### src/rtl/sfifo_pkg.sv
// Shared definitions for the synchronous FIFO write-side blocks: the arbiter
// state encoding and the width helper used for pointers and counters.
package sfifo_pkg;

  typedef enum logic [0:0] {
    ST_IDLE  = 1'b0,
    ST_BURST = 1'b1
  } state_t;

  // Bits needed to index 'value' items; never less than 1.
  function automatic int clog2(input int value);
    int w;
    int v;
    w = 0;
    v = value - 1;
    while (v > 0) begin
      w++;
      v = v >>> 1;
    end
    return (w < 1) ? 1 : w;
  endfunction

endpackage

### src/rtl/sfifo_wr_arbiter_if.sv
// Bundle between the write producers / FIFO write controller (master side)
// and the write-port arbiter (slave side).
interface sfifo_wr_arbiter_if #(
  parameter int NumReq    = 4,
  parameter int DataWidth = 8
);

  logic [NumReq-1:0]           Req;
  logic [NumReq*DataWidth-1:0] WrData;
  logic                        FIFOFull;
  logic [NumReq-1:0]           Grant;
  logic [NumReq-1:0]           Ack;
  logic                        FIFOWrReq;
  logic [DataWidth-1:0]        FIFOWrData;
  logic                        Busy;

  modport master (
    output Req, WrData, FIFOFull,
    input  Grant, Ack, FIFOWrReq, FIFOWrData, Busy
  );

  modport slave (
    input  Req, WrData, FIFOFull,
    output Grant, Ack, FIFOWrReq, FIFOWrData, Busy
  );

endinterface

### src/rtl/rr_priority_pick.sv
// Combinational round-robin pick: first set request at or above ptr,
// wrapping past the top index back to zero.
module rr_priority_pick
  import sfifo_pkg::*;
#(
  parameter int NumReq = 4
) (
  input  logic [NumReq-1:0]        req,
  input  logic [clog2(NumReq)-1:0] ptr,
  output logic [NumReq-1:0]        winner,
  output logic                     any_req
);

  int   idx;
  logic found;

  always_comb begin
    winner = '0;
    found  = 1'b0;
    idx    = 0;
    for (int off = 0; off < NumReq; off++) begin
      idx = int'(ptr) + off;
      if (idx >= NumReq) idx = idx - NumReq;
      if (!found && req[idx]) begin
        winner[idx] = 1'b1;
        found       = 1'b1;
      end
    end
    any_req = |req;
  end

endmodule

### src/rtl/sfifo_wr_arbiter.sv
// Round-robin arbiter sharing the FIFO write port among NumReq producers,
// granting bursts of up to MaxBurst beats with per-beat full back-pressure.
module sfifo_wr_arbiter
  import sfifo_pkg::*;
#(
  parameter int NumReq    = 4,
  parameter int DataWidth = 8,
  parameter int MaxBurst  = 4
) (
  input  logic               clk,
  input  logic               reset,
  sfifo_wr_arbiter_if.slave  bus
);

  localparam int PtrW = clog2(NumReq);
  localparam int CntW = clog2(MaxBurst) + 1;

  state_t            state, state_n;
  logic [NumReq-1:0] grant, grant_n;
  logic [PtrW-1:0]   ptr, ptr_n;
  logic [CntW-1:0]   beat_cnt, beat_n;

  logic [NumReq-1:0]    winner;
  logic                 any_req;
  logic [PtrW-1:0]      owner;
  logic [PtrW-1:0]      ptr_after_owner;
  logic                 req_owner;
  logic                 xfer;
  logic                 last_beat;
  logic [DataWidth-1:0] wr_data;

  rr_priority_pick #(
    .NumReq (NumReq)
  ) u_pick (
    .req     (bus.Req),
    .ptr     (ptr),
    .winner  (winner),
    .any_req (any_req)
  );

  always_comb begin
    owner   = '0;
    wr_data = '0;
    for (int i = 0; i < NumReq; i++) begin
      if (grant[i]) begin
        owner   = PtrW'(i);
        wr_data = wr_data | bus.WrData[i*DataWidth +: DataWidth];
      end
    end
  end

  // Grant is zero outside BURST, so these gate themselves in IDLE.
  assign req_owner       = |(bus.Req & grant);
  assign xfer            = (state == ST_BURST) && req_owner && !bus.FIFOFull;
  assign last_beat       = (beat_cnt == CntW'(MaxBurst - 1));
  assign ptr_after_owner = (owner == PtrW'(NumReq - 1)) ? '0 : owner + PtrW'(1);

  assign bus.Ack        = grant & bus.Req & {NumReq{!bus.FIFOFull}};
  assign bus.FIFOWrReq  = xfer;
  assign bus.FIFOWrData = wr_data;
  assign bus.Grant      = grant;
  assign bus.Busy       = (state == ST_BURST);

  always_comb begin
    state_n = state;
    grant_n = grant;
    ptr_n   = ptr;
    beat_n  = beat_cnt;
    unique case (state)
      ST_IDLE: begin
        if (any_req) begin
          grant_n = winner;
          beat_n  = '0;
          state_n = ST_BURST;
        end
      end
      ST_BURST: begin
        if (!req_owner || (xfer && last_beat)) begin
          grant_n = '0;
          ptr_n   = ptr_after_owner;
          beat_n  = '0;
          state_n = ST_IDLE;
        end else if (xfer) begin
          beat_n  = beat_cnt + CntW'(1);
        end
      end
      default: begin
        state_n = ST_IDLE;
        grant_n = '0;
        beat_n  = '0;
      end
    endcase
  end

  always_ff @(posedge clk) begin
    if (!reset) begin
      state    <= ST_IDLE;
      grant    <= '0;
      ptr      <= '0;
      beat_cnt <= '0;
    end else begin
      state    <= state_n;
      grant    <= grant_n;
      ptr      <= ptr_n;
      beat_cnt <= beat_n;
    end
  end

endmodule

### src/flat_wrapper.sv
// flat-port wrapper written by rule: the top's interface ports become plain ports
module sfifo_wr_arbiter_flat import sfifo_pkg::*;
#(
  parameter int NumReq    = 4,
  parameter int DataWidth = 8,
  parameter int MaxBurst  = 4
)
  (clk, reset, bus_Req, bus_WrData, bus_FIFOFull, bus_Grant, bus_Ack, bus_FIFOWrReq, bus_FIFOWrData, bus_Busy);
  sfifo_wr_arbiter_if #(.NumReq(NumReq), .DataWidth(DataWidth)) bus_i ();
  input  logic clk;
  input  logic reset;
  input wire logic [$bits(bus_i.Req)-1:0] bus_Req;
  input wire logic [$bits(bus_i.WrData)-1:0] bus_WrData;
  input wire logic [$bits(bus_i.FIFOFull)-1:0] bus_FIFOFull;
  output wire logic [$bits(bus_i.Grant)-1:0] bus_Grant;
  output wire logic [$bits(bus_i.Ack)-1:0] bus_Ack;
  output wire logic [$bits(bus_i.FIFOWrReq)-1:0] bus_FIFOWrReq;
  output wire logic [$bits(bus_i.FIFOWrData)-1:0] bus_FIFOWrData;
  output wire logic [$bits(bus_i.Busy)-1:0] bus_Busy;
  assign bus_i.Req = bus_Req;
  assign bus_i.WrData = bus_WrData;
  assign bus_i.FIFOFull = bus_FIFOFull;
  assign bus_Grant = bus_i.Grant;
  assign bus_Ack = bus_i.Ack;
  assign bus_FIFOWrReq = bus_i.FIFOWrReq;
  assign bus_FIFOWrData = bus_i.FIFOWrData;
  assign bus_Busy = bus_i.Busy;
  sfifo_wr_arbiter #(.NumReq(NumReq), .DataWidth(DataWidth), .MaxBurst(MaxBurst)) u_core (.clk(clk), .reset(reset), .bus(bus_i));
endmodule
### config.mk
export PLATFORM = asap7
export DESIGN_NAME = sfifo_wr_arbiter_flat
export DESIGN_NICKNAME = d
export VERILOG_FILES = /design/src/rtl/sfifo_pkg.sv /design/src/rtl/sfifo_wr_arbiter_if.sv /design/src/rtl/rr_priority_pick.sv /design/src/rtl/sfifo_wr_arbiter.sv /design/src/flat_wrapper.sv
export SDC_FILE = /design/constraint.sdc
export NUM_CORES = 1
export LEC_CHECK = 0
export BUFFER_PORTS_ARGS = -buffer_cell BUFx4_ASAP7_75t_R
export CORE_MARGIN = 1
export CORE_UTILIZATION = 46
export CORNER = WC
export CTS_CLUSTER_DIAMETER = 5
export DETAILED_ROUTE_END_ITERATION = 6
export PLACE_DENSITY = 0.78
export SKIP_CTS_REPAIR_TIMING = 1
export SLEW_MARGIN = 20
export SYNTH_ARGS = -nofsm -noshare
export SYNTH_HDL_FRONTEND = slang
export SYNTH_SLANG_ARGS = --single-unit
### constraint.sdc
# times in ps, capacitances in fF
create_clock -name clk -period 410 [get_ports clk]
set_input_delay 61.5 -clock clk [delete_from_list [all_inputs] [get_ports clk]]
set_output_delay 61.5 -clock clk [all_outputs]
set_load 2 [all_outputs]
==> results of run 1 <==
-- flip-flops by register name (all words and copies together) (netlist names) --
signal,count
u_core.bus.Grant,4
u_core.beat_cnt,3
u_core.ptr,2
u_core.bus.Busy,1
-- layer usage --
layer | vias up | wire (um)
M7 | - | 0
M3 | 91 | 172
M4 | 44 | 33
M2 | 654 | 121
M6 | 0 | 0
M5 | 0 | 37
M1 | 535 | -
-- stage by stage --
stage                     total power, W  setup TNS [ps]  hold slack [ps]
after CTS                      0.0000705           -18.2             57.2
final                          0.0000716               0             58.6
after detailed placement       0.0000583               0             90.1
after global placement         0.0000580               0             88.2
after global routing           0.0000741          -0.653             54.5
after floorplan                0.0000445               0             85.3
-- worst paths after layout --
| check | startpoint | to | slack, ps | cells past startpoint |
|---|---|---|---|---|
| worst max register to register | u_core.beat_cnt[0] | u_core.bus.Busy | 88 | 4 |
| worst min-delay path | reset | u_core.beat_cnt[2] | 59 | 2 |
| worst min register to register | u_core.beat_cnt[2] | u_core.beat_cnt[2] | 89 | 2 |
| worst max-delay path | u_core.bus.Grant[1] | bus_FIFOWrData[1] | 12 | 5 |
-- layout make-up --
type / count / area share
flip-flops and latches: 10 / 0.145
inverters: 15 / 0.0371
well taps: 38 / 0.0552
multi-input cells: 76 / 0.423
clock buffers: 3 / 0.0109
repair buffers: 66 / 0.328
-- power by group --
part / internal (W) / switching [W] / leakage [nW]
clock network: 0.00000584 / 0.00000689 / 2.83
registers: 0.0000246 / 0.00000140 / 26.4
logic: 0.0000199 / 0.0000126 / 269
-- synth_stat cells --
library cell / count
OA21x2: 3
AND2x2: 4
INVx2: 2
OR4x1: 1
AO21x1: 8
AO221x1: 9
OA211x2: 8
OR3x1: 1
NAND2x2: 1
INVx1: 13
AOI21x1: 1
AND3x1: 11
AND4x1: 2
BUFx3: 4
AO22x2: 1
OA31x2: 2
OR2x2: 3
NOR2x1: 5
AO22x1: 10
BUFx2: 5
DFFHQNx1: 10
OR3x2: 1
NAND2x1: 2
AO32x1: 2
BUFx6f: 2
AO221x2: 1
-- cells by family after synthesis --
family                 after synthesis  synth area share
AOI/OAI and AO/OA                   45             0.432
and+or+nand+nor                     31             0.216
DFF                                 10             0.223
buffers and inverters               26             0.129
-- critical path: stages (launching register included) --
cell and delay, ps:
DFFHQNx1 91, INVx3 21, BUFx6f 32, AO22x1 42, AO221x1 49, BUFx4 43
==> metrics.txt, run 1 <==
worst slew pin tran=95.1 ps; post-route setup slack=11.8 ps; gpl congestion=0.502; pre-CTS setup slack=48.4 ps; Via density=6.37; Max Slew Vio Count=0; GR peak layer=M2; htree depth=1; Diodes inserted=0; ratio of cells with drive above 1 in the final layout=0.576; Max-slew headroom=0.703; Seq/Total Area, Yosys=0.223; Netlist cell types=26; dominant cells by area after synthesis=DFFHQNx1 22%, AO221x1 10%, AO22x1 10%; Final Hold Fails=0; WL/cell=1.76 um; pin count of the biggest net entering global routing=15; Syn Nets=about 150; Overflow after GRT=0; post-DP HPWL=297 um; global-route wire length before repair=555 um; Total Wirelength=366 um; Filler Cells Inserted=164; Remaining DRCs=0; FP Rows=19; Root Driver=BUFx2; critical path class=reg2out; clk slew on worst S/H paths=between 20 and 30 ps; 1st-iter DRT viols=39; Mapped Area=13.1 sq um; final instance area=20.1 sq um; Power Density=3570 nW/um^2; Die Height=7.34 um; clk_skew=~3.5 ps; LEAKAGE=299 nW; io pins=57; Avg Synthesized Cell Area=0.117 sq um; die width=about 7.3 um; register area=~3 sq um; Clock Path Buffers=2; GR Util M2=0.168; Max FO, Critical Path=9; Finished Core Util=0.739; Final Non-Filler Cells=208; Cell Area, Placed=19.2 sq um; outcome=finished clean; multi-input combinational cell area=8.49 sq um; most frequent cells in the layout=56 x BUFx4, 11 x AND3x1, 11 x BUFx2; Layout area overhead=53.2%; clock latency on the worst-skew pair=approximately 57 ps; Placed Cells=199; GRT M3 Usage=0.160; Post-layout nets=roughly 210; HP Class=in2reg; CTS Buf Count=3; CP endpoint kind=output port; M4 Use GR=0.0427; vias=between 1000 and 1500; maximum vdd drop=2.17 mV; core footprint=27.1 sq um; most common cell after layout, fill and taps aside=BUFx4; Max-Cap Viols=0; PortBufs=56; Clock Sinks=10; Worst setup SP type=register; top cell type's share of synthesized area=0.223; die area=53.8 sq um; DRT Pass-1 Iters=2; CTS tree=done; Post-Synthesis Cells=about 110; flops & latches, synth=10; clock period minus worst slack=~400 ps; post-synth top area cell=DFFHQNx1; fmax=2.51 GHz; Synth Warn #=1; Antenna Nets Post-Route=0; number of global-route vias before repair=1273; Worst Path Required=349 ps; starting density of the core=0.482; Final setup viols=0; GRT Total Usage=0.0822; Final period util=0.971; Worst EP arrival=337 ps
No activity file was read; power rests on OpenSTA's default activity.
==> run 2: changes to the inputs <==
- CTS_BUF_LIST: unset -> BUFx16f_ASAP7_75t_R
==> run 2 against run 1 <==
Core utilization up 0.48 points. Worst setup slack got worse by 3.9 ps. Critical path type unchanged. Final area rose by 0.65%. Largest power group is now the clock network. Register-to-register slack got worse by 8 ps. Routed wire length is 1.9% lower. Sequential share of layout area decreased by 0.094 points. Power rose by 50%. Die area stayed put. Clock skew down 2.2 ps. Clock-buffer cell count unchanged. Global-route usage is 0.11 points higher. Highest routed layer unchanged.
==> metrics.txt, run 2 (synthesis gave the netlist of run 1 again) <==
Worst setup SP type=register (unchanged); Root Driver=BUFx16f (was BUFx2); Worst R2R Path Depth=5 (was 4); multi-input combinational cell area=8.49 sq um (unchanged); clock latency on the worst-skew pair=48 ps (was 57 ps); clock period minus worst slack=402 ps (was 398 ps); io pins=57 (unchanged); Power Density=5320 nW/um^2 (was 3570 nW/um^2); Filler Cells Inserted=155 (was 164); Finished Core Util=0.744 (was 0.739); starting density of the core=0.482 (unchanged); max FFs per register=4 (unchanged); RSZ-0062 raised after global routing=no; post-route setup slack=7.92 ps (was 11.8 ps); Remaining DRCs=0 (unchanged); PortBufs=56 (unchanged); hold-critical path endpoint=u_core.beat_cnt[2] (unchanged); gpl congestion=0.502 (unchanged); most frequent cells in the layout=56 x BUFx4, 11 x INVx1, 11 x AND3x1 (was 56 x BUFx4, 11 x AND3x1, 11 x BUFx2); Max-slew headroom=0.700 (was 0.703); CP endpoint kind=output port (unchanged); clk slew on worst S/H paths=11 ps (was 27 ps); RR Startpoint=u_core.bus.Grant[1] (was u_core.beat_cnt[0]); clk_skew=1.29 ps (was 3.50 ps); pin count of the biggest net entering global routing=15 (unchanged); reg2reg end=u_core.bus.Grant[0] (was u_core.bus.Busy); R2R setup slack=81 ps (was 88 ps); WHS Path Cells=2 (unchanged); die width=7.34 um (unchanged); Max FO, Critical Path=13 (was 9); Clock Sinks=10 (unchanged); Final setup viols=0 (unchanged); Via density=6.51 (was 6.37); Total Wirelength=359 um (was 366 um); global-route wire length before repair=567 um (was 555 um); Clock Path Buffers=2 (unchanged); worst slew pin tran=95.9 ps (was 95.1 ps); Final period util=0.981 (was 0.971); WL/cell=1.78 um (was 1.76 um); ratio of cells with drive above 1 in the final layout=0.555 (was 0.576); Max Slew Vio Count=0 (unchanged); FP Rows=19 (unchanged); Worst Path Required=349 ps (about the same); die area=53.8 sq um (unchanged); Layout area overhead=54.2% (was 53.2%); LEAKAGE=297 nW (was 299 nW); Final Hold Fails=0 (unchanged); Hold Crit Start=reset (unchanged); 1st-iter DRT viols=32 (was 39); vias=1315 (was 1324); Worst EP arrival=341 ps (was 337 ps); Overflow after GRT=0 (unchanged); post-DP HPWL=297 um (unchanged); Max-Cap Viols=0 (unchanged); CTS tree=done (unchanged); pre-CTS setup slack=48.4 ps (unchanged); maximum vdd drop=5.57 mV (was 2.17 mV); Post-layout nets=205 (was 211); number of global-route vias before repair=1302 (was 1273); Die Height=7.34 um (unchanged); fmax=2.49 GHz (was 2.51 GHz); critical path class=reg2out (unchanged); HP Class=in2reg (unchanged); register area=2.92 sq um (unchanged); Antenna Nets Post-Route=0 (unchanged); core footprint=27.1 sq um (unchanged); DRT Pass-1 Iters=2 (unchanged); outcome=finished clean (unchanged); htree depth=1 (unchanged); most common cell after layout, fill and taps aside=BUFx4 (unchanged); Diodes inserted=0 (unchanged); GRT Total Usage=0.0833 (was 0.0822); CTS Buf Count=3 (unchanged)
run 2: cell count changes in the layout (fill, tap and decap cells not counted):
cell / change
BUFx6f: -2
BUFx2: -7
BUFx16f: +3
INVx1: +1
INVx3: -1
run 2: cell type report:
type | instances | share of cell area
Timing Repair Buffer | 60 | 0.297
Multi-Input combinational cell | 76 | 0.420
Sequential cell | 10 | 0.144
Tap cell | 38 | 0.0549
Inverter | 15 | 0.0354
Clock buffer | 3 | 0.0477
run 2: per-layer routing:
| metal | track usage | wire length, um |
|---|---|---|
| M2 | 0.170 | 114 |
| M5 | 0.0305 | 41 |
| M4 | 0.0403 | 36 |
| M6 | 0 | 0 |
| M3 | 0.167 | 167 |
| M7 | 0 | 0 |
run 2: worst max path at each step:
stage                        startpoint         endpoint  slack, ps  depth (start not counted)
floorplan            u_core.beat_cnt[1]  u_core.bus.Busy         84                          5
global placement    u_core.bus.Grant[3]    bus_FIFOWrReq         56                          5
detailed placement  u_core.bus.Grant[3]    bus_FIFOWrReq         48                          5
CTS                 u_core.bus.Grant[3]    bus_FIFOWrReq         -4                          5
global route        u_core.bus.Grant[1]    bus_FIFOWrReq          2                          5
finish              u_core.bus.Grant[1]    bus_FIFOWrReq          8                          5
run 2: power breakdown:
part | switching [W] | internal, W
Sequential | 0.00000135 | 0.0000250
Combinational | 0.0000124 | 0.0000190
Clock | 0.0000100 | 0.0000394
Total | 0.0000237 | 0.0000834
run 2: metrics by stage:
step | TNS, ps | hold WS (ps) | instance area [sq um] | cells | power, W
final | 0 | 73.0 | 20.2 | 202 | 0.000107
after global routing | 0 | 72.7 | 20.2 | 202 | 0.000110
after CTS | -4.04 | 71.5 | 20.2 | 202 | 0.000108
after detailed placement | 0 | 90.1 | 19.2 | 199 | 0.0000583
after global placement | 0 | 88.2 | 19.2 | 199 | 0.0000580
after floorplan | 0 | 85.3 | 13.1 | 112 | 0.0000445
run 2: critical path, cell delays in order, from the launching register on:
cell	delay (ps)
DFFHQNx1	82
INVx2	37
AO22x1	55
OA21x2	43
AND2x2	32
BUFx4	41
